<file path="src/rtl/winograd_pad_bridge_if.sv">
// Pad/core bus bundle for winograd_pad_bridge.
// The master modport is the bridge side; slave is the pads plus core around it.
interface winograd_pad_bridge_if #(
    parameter int unsigned PAD_W      = 10,
    parameter int unsigned CORE_IN_W  = 40,
    parameter int unsigned CORE_OUT_W = 30
);
    // Input pads
    logic [PAD_W-1:0]      D;
    logic                  D_VLD;
    logic                  D_SOF;
    // Output pads
    logic [PAD_W-1:0]      Z;
    logic                  Z_VLD;
    logic                  Z_SOF;
    // Core input stream
    logic [CORE_IN_W-1:0]  in_data;
    logic                  in_valid;
    logic                  in_ready;
    // Core output stream
    logic [CORE_OUT_W-1:0] out_data;
    logic                  out_valid;
    logic                  out_ready;
    // Sticky status
    logic                  ovf;
    logic                  misalign;

    modport master (
        input  D, D_VLD, D_SOF, in_ready, out_data, out_valid,
        output Z, Z_VLD, Z_SOF, in_data, in_valid, out_ready, ovf, misalign
    );

    modport slave (
        output D, D_VLD, D_SOF, in_ready, out_data, out_valid,
        input  Z, Z_VLD, Z_SOF, in_data, in_valid, out_ready, ovf, misalign
    );
endinterface

</file>
<file path="src/rtl/winograd_pad_bridge.sv">
// Pad-side bridge: reassembles D-pad beats into core input words through a small
// FIFO, and serialises core results onto the Z pads with a start-of-frame marker.
// Optional feature macro: PAD_BRIDGE_LOOPBACK_EN adds the lpbk port, which routes
// the FIFO head straight into the serialiser instead of the core.
module winograd_pad_bridge #(
    parameter int unsigned PAD_W      = 10,
    parameter int unsigned CORE_IN_W  = 40,
    parameter int unsigned CORE_OUT_W = 30,
    parameter int unsigned FIFO_DEPTH = 4
) (
    input  logic                  clk,
    input  logic                  rst,
`ifdef PAD_BRIDGE_LOOPBACK_EN
    input  logic                  lpbk,
`endif
    winograd_pad_bridge_if.master bus
);
    localparam int unsigned BEATS_IN  = CORE_IN_W / PAD_W;
    localparam int unsigned BEATS_OUT = CORE_OUT_W / PAD_W;
    localparam int unsigned BCW       = $clog2(BEATS_IN);
    localparam int unsigned RW        = $clog2(BEATS_OUT);
    localparam int unsigned AW        = $clog2(FIFO_DEPTH);

    typedef enum logic [0:0] {StIdle, StShift} ser_state_e;

    // ---------------- Deserialiser ----------------
    logic [BCW-1:0]       bcnt_q, bcnt_d, beat_idx;
    logic [CORE_IN_W-1:0] asm_q, asm_d;
    logic                 misalign_q, misalign_d;
    logic                 push_req;

    // Place the incoming beat into the word; SOF always restarts at beat 0.
    always_comb begin
        beat_idx   = bus.D_SOF ? '0 : bcnt_q;
        asm_d      = asm_q;
        asm_d[beat_idx*PAD_W +: PAD_W] = bus.D;
        push_req   = bus.D_VLD && (beat_idx == BCW'(BEATS_IN - 1));
        bcnt_d     = bcnt_q;
        misalign_d = misalign_q;
        if (bus.D_VLD) begin
            bcnt_d = push_req ? '0 : beat_idx + 1'b1;
            if (bus.D_SOF && (bcnt_q != '0)) begin
                misalign_d = 1'b1;
            end
        end
    end

    // Beat counter, assembly register and sticky misalign flag.
    always_ff @(posedge clk or posedge rst) begin
        if (rst) begin
            bcnt_q     <= '0;
            asm_q      <= '0;
            misalign_q <= 1'b0;
        end else begin
            bcnt_q     <= bcnt_d;
            misalign_q <= misalign_d;
            if (bus.D_VLD) begin
                asm_q <= asm_d;
            end
        end
    end

    // ---------------- Input FIFO ----------------
    logic [CORE_IN_W-1:0] mem_q [FIFO_DEPTH];
    logic [AW:0]          wptr_q, rptr_q;
    logic [CORE_IN_W-1:0] head;
    logic                 fifo_empty, fifo_full;
    logic                 pop, push_ok, ovf_q;

    assign head       = mem_q[rptr_q[AW-1:0]];
    assign fifo_empty = (wptr_q == rptr_q);
    assign fifo_full  = (wptr_q[AW] != rptr_q[AW]) && (wptr_q[AW-1:0] == rptr_q[AW-1:0]);
    // A pop in the same cycle frees the slot the push needs.
    assign push_ok    = push_req && (!fifo_full || pop);

    // FIFO storage, pointers and sticky overflow flag.
    always_ff @(posedge clk or posedge rst) begin
        if (rst) begin
            for (int unsigned i = 0; i < FIFO_DEPTH; i++) begin
                mem_q[i] <= '0;
            end
            wptr_q <= '0;
            rptr_q <= '0;
            ovf_q  <= 1'b0;
        end else begin
            if (push_ok) begin
                mem_q[wptr_q[AW-1:0]] <= asm_d;
                wptr_q                <= wptr_q + 1'b1;
            end
            if (pop) begin
                rptr_q <= rptr_q + 1'b1;
            end
            if (push_req && !push_ok) begin
                ovf_q <= 1'b1;
            end
        end
    end

    // ---------------- Serialiser ----------------
    ser_state_e            state_q, state_d;
    logic [RW-1:0]         rem_q, rem_d;
    logic [CORE_OUT_W-1:0] sh_q, sh_d;
    logic [PAD_W-1:0]      z_q, z_d;
    logic                  z_vld_q, z_vld_d, z_sof_q, z_sof_d;
    logic                  ser_ready, capture, src_valid, lb_on;
    logic [CORE_OUT_W-1:0] src_data;

    // rem counts beats still in the shift register; rem == 0 in StShift means the
    // last beat is on Z now, so a new word can be captured without a gap.
    assign ser_ready = (state_q == StIdle) || (rem_q == '0);
    assign capture   = src_valid && ser_ready;

    // Serialiser source: the core, or the FIFO head when looped back.
    always_comb begin
`ifdef PAD_BRIDGE_LOOPBACK_EN
        lb_on = lpbk;
        if (lpbk) begin
            src_valid = !fifo_empty;
            src_data  = CORE_OUT_W'(head);
            pop       = capture;
        end else begin
            src_valid = bus.out_valid;
            src_data  = bus.out_data;
            pop       = !fifo_empty && bus.in_ready;
        end
`else
        lb_on     = 1'b0;
        src_valid = bus.out_valid;
        src_data  = bus.out_data;
        pop       = !fifo_empty && bus.in_ready;
`endif
    end

    // Next-state and next-beat selection for the serialiser FSM.
    always_comb begin
        state_d = state_q;
        rem_d   = rem_q;
        sh_d    = sh_q;
        z_d     = z_q;
        z_vld_d = 1'b0;
        z_sof_d = 1'b0;
        if (capture) begin
            z_d     = src_data[PAD_W-1:0];
            z_vld_d = 1'b1;
            z_sof_d = 1'b1;
            sh_d    = src_data >> PAD_W;
            rem_d   = RW'(BEATS_OUT - 1);
            state_d = StShift;
        end else if (state_q == StShift) begin
            if (rem_q == '0) begin
                state_d = StIdle;
            end else begin
                z_d     = sh_q[PAD_W-1:0];
                z_vld_d = 1'b1;
                sh_d    = sh_q >> PAD_W;
                rem_d   = rem_q - 1'b1;
            end
        end
    end

    // Serialiser state and registered Z pad outputs.
    always_ff @(posedge clk or posedge rst) begin
        if (rst) begin
            state_q <= StIdle;
            rem_q   <= '0;
            sh_q    <= '0;
            z_q     <= '0;
            z_vld_q <= 1'b0;
            z_sof_q <= 1'b0;
        end else begin
            state_q <= state_d;
            rem_q   <= rem_d;
            sh_q    <= sh_d;
            z_q     <= z_d;
            z_vld_q <= z_vld_d;
            z_sof_q <= z_sof_d;
        end
    end

    assign bus.Z         = z_q;
    assign bus.Z_VLD     = z_vld_q;
    assign bus.Z_SOF     = z_sof_q;
    assign bus.in_data   = head;
    assign bus.in_valid  = !lb_on && !fifo_empty;
    assign bus.out_ready = !lb_on && ser_ready;
    assign bus.ovf       = ovf_q;
    assign bus.misalign  = misalign_q;
endmodule

</file>
<file path="src/flat_wrapper.sv">
// flat-port wrapper written by rule: the top's interface ports become plain ports
module winograd_pad_bridge_flat 
#(
    parameter int unsigned PAD_W      = 10,
    parameter int unsigned CORE_IN_W  = 40,
    parameter int unsigned CORE_OUT_W = 30,
    parameter int unsigned FIFO_DEPTH = 4
)
  (clk, rst, bus_D, bus_D_VLD, bus_D_SOF, bus_in_ready, bus_out_data, bus_out_valid, bus_Z, bus_Z_VLD, bus_Z_SOF, bus_in_data, bus_in_valid, bus_out_ready, bus_ovf, bus_misalign);
  winograd_pad_bridge_if #(.PAD_W(PAD_W), .CORE_IN_W(CORE_IN_W), .CORE_OUT_W(CORE_OUT_W)) bus_i ();
  input  logic clk;
  input  logic rst;
  input wire logic [$bits(bus_i.D)-1:0] bus_D;
  input wire logic [$bits(bus_i.D_VLD)-1:0] bus_D_VLD;
  input wire logic [$bits(bus_i.D_SOF)-1:0] bus_D_SOF;
  input wire logic [$bits(bus_i.in_ready)-1:0] bus_in_ready;
  input wire logic [$bits(bus_i.out_data)-1:0] bus_out_data;
  input wire logic [$bits(bus_i.out_valid)-1:0] bus_out_valid;
  output wire logic [$bits(bus_i.Z)-1:0] bus_Z;
  output wire logic [$bits(bus_i.Z_VLD)-1:0] bus_Z_VLD;
  output wire logic [$bits(bus_i.Z_SOF)-1:0] bus_Z_SOF;
  output wire logic [$bits(bus_i.in_data)-1:0] bus_in_data;
  output wire logic [$bits(bus_i.in_valid)-1:0] bus_in_valid;
  output wire logic [$bits(bus_i.out_ready)-1:0] bus_out_ready;
  output wire logic [$bits(bus_i.ovf)-1:0] bus_ovf;
  output wire logic [$bits(bus_i.misalign)-1:0] bus_misalign;
  assign bus_i.D = bus_D;
  assign bus_i.D_VLD = bus_D_VLD;
  assign bus_i.D_SOF = bus_D_SOF;
  assign bus_i.in_ready = bus_in_ready;
  assign bus_i.out_data = bus_out_data;
  assign bus_i.out_valid = bus_out_valid;
  assign bus_Z = bus_i.Z;
  assign bus_Z_VLD = bus_i.Z_VLD;
  assign bus_Z_SOF = bus_i.Z_SOF;
  assign bus_in_data = bus_i.in_data;
  assign bus_in_valid = bus_i.in_valid;
  assign bus_out_ready = bus_i.out_ready;
  assign bus_ovf = bus_i.ovf;
  assign bus_misalign = bus_i.misalign;
  winograd_pad_bridge #(.PAD_W(PAD_W), .CORE_IN_W(CORE_IN_W), .CORE_OUT_W(CORE_OUT_W), .FIFO_DEPTH(FIFO_DEPTH)) u_core (.clk(clk), .rst(rst), .bus(bus_i));
endmodule
</file>
<file path="config.mk">
export PLATFORM = ihp-sg13g2
export DESIGN_NAME = winograd_pad_bridge_flat
export DESIGN_NICKNAME = d
export VERILOG_FILES = /design/src/rtl/winograd_pad_bridge_if.sv /design/src/rtl/winograd_pad_bridge.sv /design/src/flat_wrapper.sv
export SDC_FILE = /design/constraint.sdc
export NUM_CORES = 1
export LEC_CHECK = 0
export BUFFER_PORTS_ARGS = -buffer_cell sg13g2_buf_2
export CAP_MARGIN = 20
export CORE_MARGIN = 22
export CORE_UTILIZATION = 65
export CTS_BUF_LIST = sg13g2_buf_4
export CTS_CLUSTER_DIAMETER = 100
export DETAILED_ROUTE_END_ITERATION = 6
export HOLD_SLACK_MARGIN = 0.12
export PLACE_DENSITY = 0.95
export REMOVE_ABC_BUFFERS = 1
export SLEW_MARGIN = 15
export SYNTH_ARGS = -nofsm -noshare
export SYNTH_HDL_FRONTEND = slang
export SYNTH_SLANG_ARGS = --single-unit
</file>
<file path="constraint.sdc">
create_clock -name clk -period 8.7 [get_ports clk]
set_input_delay 2.175 -clock clk [delete_from_list [all_inputs] [get_ports clk]]
set_output_delay 2.175 -clock clk [all_outputs]
set_load 0.02 [all_outputs]
</file>
; ---- Yosys cells after proc, flatten, opt, wreduce, memory -nomap -nowiden
; Cells that the tools add are included.
[totals]
output_inout_bits = 56
latchBits = 0
n_memories = 0
inputBits = 46
elab_cells = 74
rom_bits = 0
reg_bits = 254
ramBits = 0
[op_classes]
multipliers = 1
bitwise_logic = 3
div_mod_pow = 0
add_sub_neg = 5
n_shift = 2
n_reduce_logical = 18
magnitude_cmp = 3
n_eq_ne = 5
mux = 22
[op_table]
columns = op, n
row1 = bitwise mux 160 bit, 1
row2 = two-way mux 40 bit, 3
row3 = two-way mux 30 bit, 3
row4 = binary-select mux 40 bit (select 2 bit), 1
row5 = demux 40 bit (select 2 bit), 1
row6 = bitwise mux 40 bit, 1
row7 = variable shift 10 x 34 -> 40 bit (first input constant), 1
row8 = indexed part select 10 x 34 -> 40 bit, 1
row9 = negator 6 -> 34 bit, 1
row10 = two-way mux 10 bit, 3
row11 = two-way mux 2 bit, 5
row12 = logical AND 1 bit, 8
row13 = adder 3 x 1 -> 3 bit (second input constant), 2
row14 = greater-or-equal comparator 3 bit (second input constant), 2
row15 = NOT 2 -> 3 bit, 2
row16 = multiplier 2 x 3 -> 5 bit (second input constant), 1
row17 = two-way mux 1 bit, 4
row18 = AND reduction 2 bit, 2
row19 = nonzero test 2 bit, 2
row20 = == test 3 bit, 1
row21 = logical NOT 1 bit, 3
row22 = less-than comparator 3 x 1 -> 1 bit (second input constant), 1
row23 = adder 2 x 1 -> 2 bit (second input constant), 1
row24 = == test 2 bit, 1
row25 = 7 further kinds, 8

; ---- Depth between registers and ports, before layout
[depth]
word_depth = 7
mapped_depth = 8
ltp_nobuf = 5

; ---- Worst setup path after synthesis
; No wires, ideal clock.
[synth_timing]
path_type = reg2out
start = register u_core.rptr_q[0]
end = output port bus_in_data[10]
slack_ns = 5.562
required_ns = 6.525
stages_incl_launch_ff = 4
n_path_buf = 2
arrival_ns = 0.963
path_cell_list = dfrbpq_1 buf_8 buf_1 mux4_1
[synth_via]
elab_chain_cells = 4
[synth_rtl]
columns = item, line_no
row1 = "start, declared", winograd_pad_bridge.sv:65  ; logic [AW:0] wptr_q, rptr_q;
row2 = "start signal, assigned", winograd_pad_bridge.sv:91  ; rptr_q <= rptr_q + 1'b1;
row3 = NOT 2 -> 3 bit (implied by the code), winograd_pad_bridge.sv:70  ; assign head = mem_q[rptr_q[AW-1:0]];
row4 = binary-select mux 40 bit (select 2 bit), winograd_pad_bridge.sv:70
row5 = two-way mux 40 bit (implied by the code) (2 in a row), winograd_pad_bridge.sv:70
row6 = "end, declared", flat_wrapper.sv:22  ; output wire logic [$bits(bus_i.in_data)-1:0] bus_in_data;
; Every way passes these cells. The select of a mux whose other input is x is not followed.

; ---- Final worst setup path
[layout_timing]
start = register u_core.rptr_q[1]
end = output port bus_in_data[3]
; Same word-level chain as after synthesis.

==> reports/qor.yml <==
status:
  outcome: "complete, no violations"
floorplanning:
  core-area_mm2: 0.0307
  die_h_um: 221
  num_rows: 46
  taps: 0
  start_util_pct: 66.4
  die_area_mm2: 0.0489
  num_io_pins: 102
  dieWidth_um: 221
power:
  seqPwrFrac_pct: 61.2
  p_int_mw: 2.96
  ir_drop_v: 0.00172
  p_switching_mw: 0.873
  p_per_area_mw_per_mm2: 178
  sw_frac_of_total_pct: 22.8
  clkPwrFrac_pct: 10.8
  leakage_nw: 730
  combPwrFrac_pct: 28.1
  finalPower_mw: 3.83
route:
  firstDrtPassIters: 4
  wl_metal3_um: 14700
  routed_via_density: 6.95
  route.metal4.wl_um: 733
  wl_um: 32400
  ant_nets: 0
  drtIter0Drc: 358
  drc_errors: 0
  wirelength_metal2_um: 16900
  wl_per_cell_um: 34.7
  vias: 6478
finish:
  antenna_cells: 0
  synthToLayoutAreaGrowth_pct: 5.79
  final_cells: 932
  stdcell_area_mm2: 0.0216
  utilization_pct: 70.2
  multi_input_area_mm2: 0.00732
  seq_area_mm2: 0.0120
  finalNetCount: 978
  layout-drive-gt1-share_pct: 15.3
  num-fill-cells: 1208
setup_path:
  startpoint_type: "register"
  reg2reg_depth: 7
  critPathRequiredTime_ns: 6.53
  r2r_start: "u_core.rptr_q[0]$_DFFE_PP0P_"
  crit_arrival_ns: 2.01
  endpoint_kind: "output pin"
  worstReg2RegEnd: "u_core.mem_q[17]$_DFFE_PP0P_"
  criticalPathCategory: "register to output pin"
  crit_fanout: 8
  r2r_slack_ns: 6.30
grt:
  grt_pass1_wl_um: 50800
  first_global_vias: 7143
  grt_usage_pct: 8.87
  grt_max_degree: 9
  grt_overflow: 0
  antenna_found_initial: 0
sta:
  max_slew_margin_pct: 76.6
  maxSlewViolCount: 0
  fin_setup_tns_ns: 0
  finalSetupViolations: 0
  fin_crit_ns: 4.19
  max_slew.worst_pin.slew_ns: 0.588
  drv_fanout: 0
  hold_viol_final: 0
  fin_worst_skew_ns: 0.0175
  worst_slack_ns: 4.51
  timing.hold.ws_ns: 0.290
  rsz0062_at_grt: "no"
  period_share_pct: 48.1
  fmax_mhz: 239
place:
  dpl.hpwl_um: 24600
  place_area_mm2: 0.0210
  gp_congestion: 0.547
  io_buffer_count: 101
  place_inst: 890
  post-place-ws_ns: 4.42
clock_network:
  htreeDepth: 3
  cts-resized-gates: 0
  cts_inserted_buffers: 40
  hold_buffers: 0
  clkTransAtPathRegs_ns: 0.05
  cts_num_sinks: 244
  clock_latency_ns: 0.38
  cts_setup_buffers: 0
  cts_buffer_depth: 3
  cts_tree: "built"
  cts_root_buf: "buf_4"
logic_synthesis:
  synth_seq_cells: 244
  yosys.area.top_type: "dfrbpq_1"
  ys_top_cells_by_area: "dfrbpq_1, mux2_1, mux4_1"
  synth_warnings: 1
  ys_seq_area_share_pct: 58.6
  synth_cell_type_count: 24
  avgSynthCellArea_um2: 27.4
  netlist_instances: 744
  synth_area_mm2: 0.0204
  synth_top_area_share_pct: 58.6
job:
  cap_viol_max_count: 0
worst_hold_path:
  hold_path_class: "register to register"
  worstHoldEndpoint: "u_core.bus.ovf$_DFFE_PP0P_"
  holdPathStages: 1
  worstHoldStart: "u_core.bus.ovf$_DFFE_PP0P_"
cells by family (layout without fill, tap and decap cells):
family	count (synthesis)	in the layout	synth area share [%]
simple gates	89	89	3.74
buf+inv	64	252	5.49
xor+xnor	10	10	0.712
mux	281	281	28.9
flops	244	244	58.6
compound gates	56	56	2.51
routing by layer:
layer	global-route usage [%]	share of wire (%)	vias to the layer above
Metal3	14.5	46	107
Metal1	-	-	3301
Metal5	0	0	-
Metal2	21.8	52	3070
Metal4	0.0821	2.3	0
sequential cells by signal, indices dropped and copies added (netlist names):
register and count:
u_core.sh_q 20, u_core.rptr_q 3, u_core.bcnt_q 2, u_core.bus.ovf 1
u_core.rem_q 2, u_core.wptr_q 3, u_core.bus.misalign 1, u_core.asm_q 40
u_core.bus.Z 10, u_core.bus.Z_SOF 1, u_core.state_q 1, u_core.mem_q 160
cells in the final DEF (no fill, tap or decap), drive strengths merged:
cell type,Yosys,final
nand2b,5,5
and2,1,1
mux2,241,241
o21ai,2,2
dfrbpq,244,244
nand3b,3,3
mux4,40,40
xnor2,8,8
buf,57,244
or4,1,1
a21oi,53,53
nor2,36,36
nand4,4,4
nor2b,31,31
nand2,5,5
and4,1,1
xor2,2,2
inv,7,8
a21o,1,1
nand3,2,2
how the worst max path moves through the flow:
stage	start	end	cells after the start
floorplan	rst	u_core.asm_q[0]$_DFFE_PP0P_	1
global placement	bus_D_SOF	u_core.mem_q[85]$_DFFE_PP0P_	7
detailed placement	bus_D_SOF	u_core.mem_q[31]$_DFFE_PP0P_	7
CTS	u_core.rptr_q[1]$_DFFE_PP0P_	bus_in_data[6]	6
global route	u_core.rptr_q[1]$_DFFE_PP0P_	bus_in_data[6]	6
finish	u_core.rptr_q[1]$_DFFE_PP0P_	bus_in_data[3]	6
power groups by stage:
stage | combinational [mW] | clock [mW] | sequential, mW
floorplan | 0.780 | 0 | 2.39
global placement | 1.06 | 0 | 2.35
detailed placement | 1.08 | 0 | 2.37
CTS | 1.09 | 0.414 | 2.35
global route | 1.16 | 0.454 | 2.38
finish | 1.08 | 0.412 | 2.34
critical path, stage by stage (launching register included):
cell	delay [ns]
dfrbpq_1	0.20
buf_1	0.21
buf_1	0.24
buf_1	0.29
buf_1	0.29
mux4_1	0.31
buf_2	0.11
final cells by class:
| class | count | share of cell area (%) |
|---|---|---|
| clock buffer | 41 | 2.76 |
| multi-input combinational | 436 | 33.9 |
| inverter | 7 | 0.177 |
| sequential | 244 | 55.4 |
| timing repair buffer | 203 | 7.68 |
| clock inverter | 1 | 0.0505 |
Yosys cell counts:
| cell type | instances |
|---|---|
| a21o_1 | 1 |
| a21oi_1 | 53 |
| and2_1 | 1 |
| and4_1 | 1 |
| buf_1 | 26 |
| buf_16 | 12 |
| buf_2 | 5 |
| buf_4 | 3 |
| buf_8 | 11 |
| dfrbpq_1 | 244 |
| inv_1 | 7 |
| mux2_1 | 241 |
| mux4_1 | 40 |
| nand2_1 | 5 |
| nand2b_1 | 5 |
| nand3_1 | 2 |
| nand3b_1 | 3 |
| nand4_1 | 4 |
| nor2_1 | 36 |
| nor2b_1 | 31 |
| o21ai_1 | 2 |
| or4_1 | 1 |
| xnor2_1 | 8 |
| xor2_1 | 2 |
(Power assumes the default switching activity.)
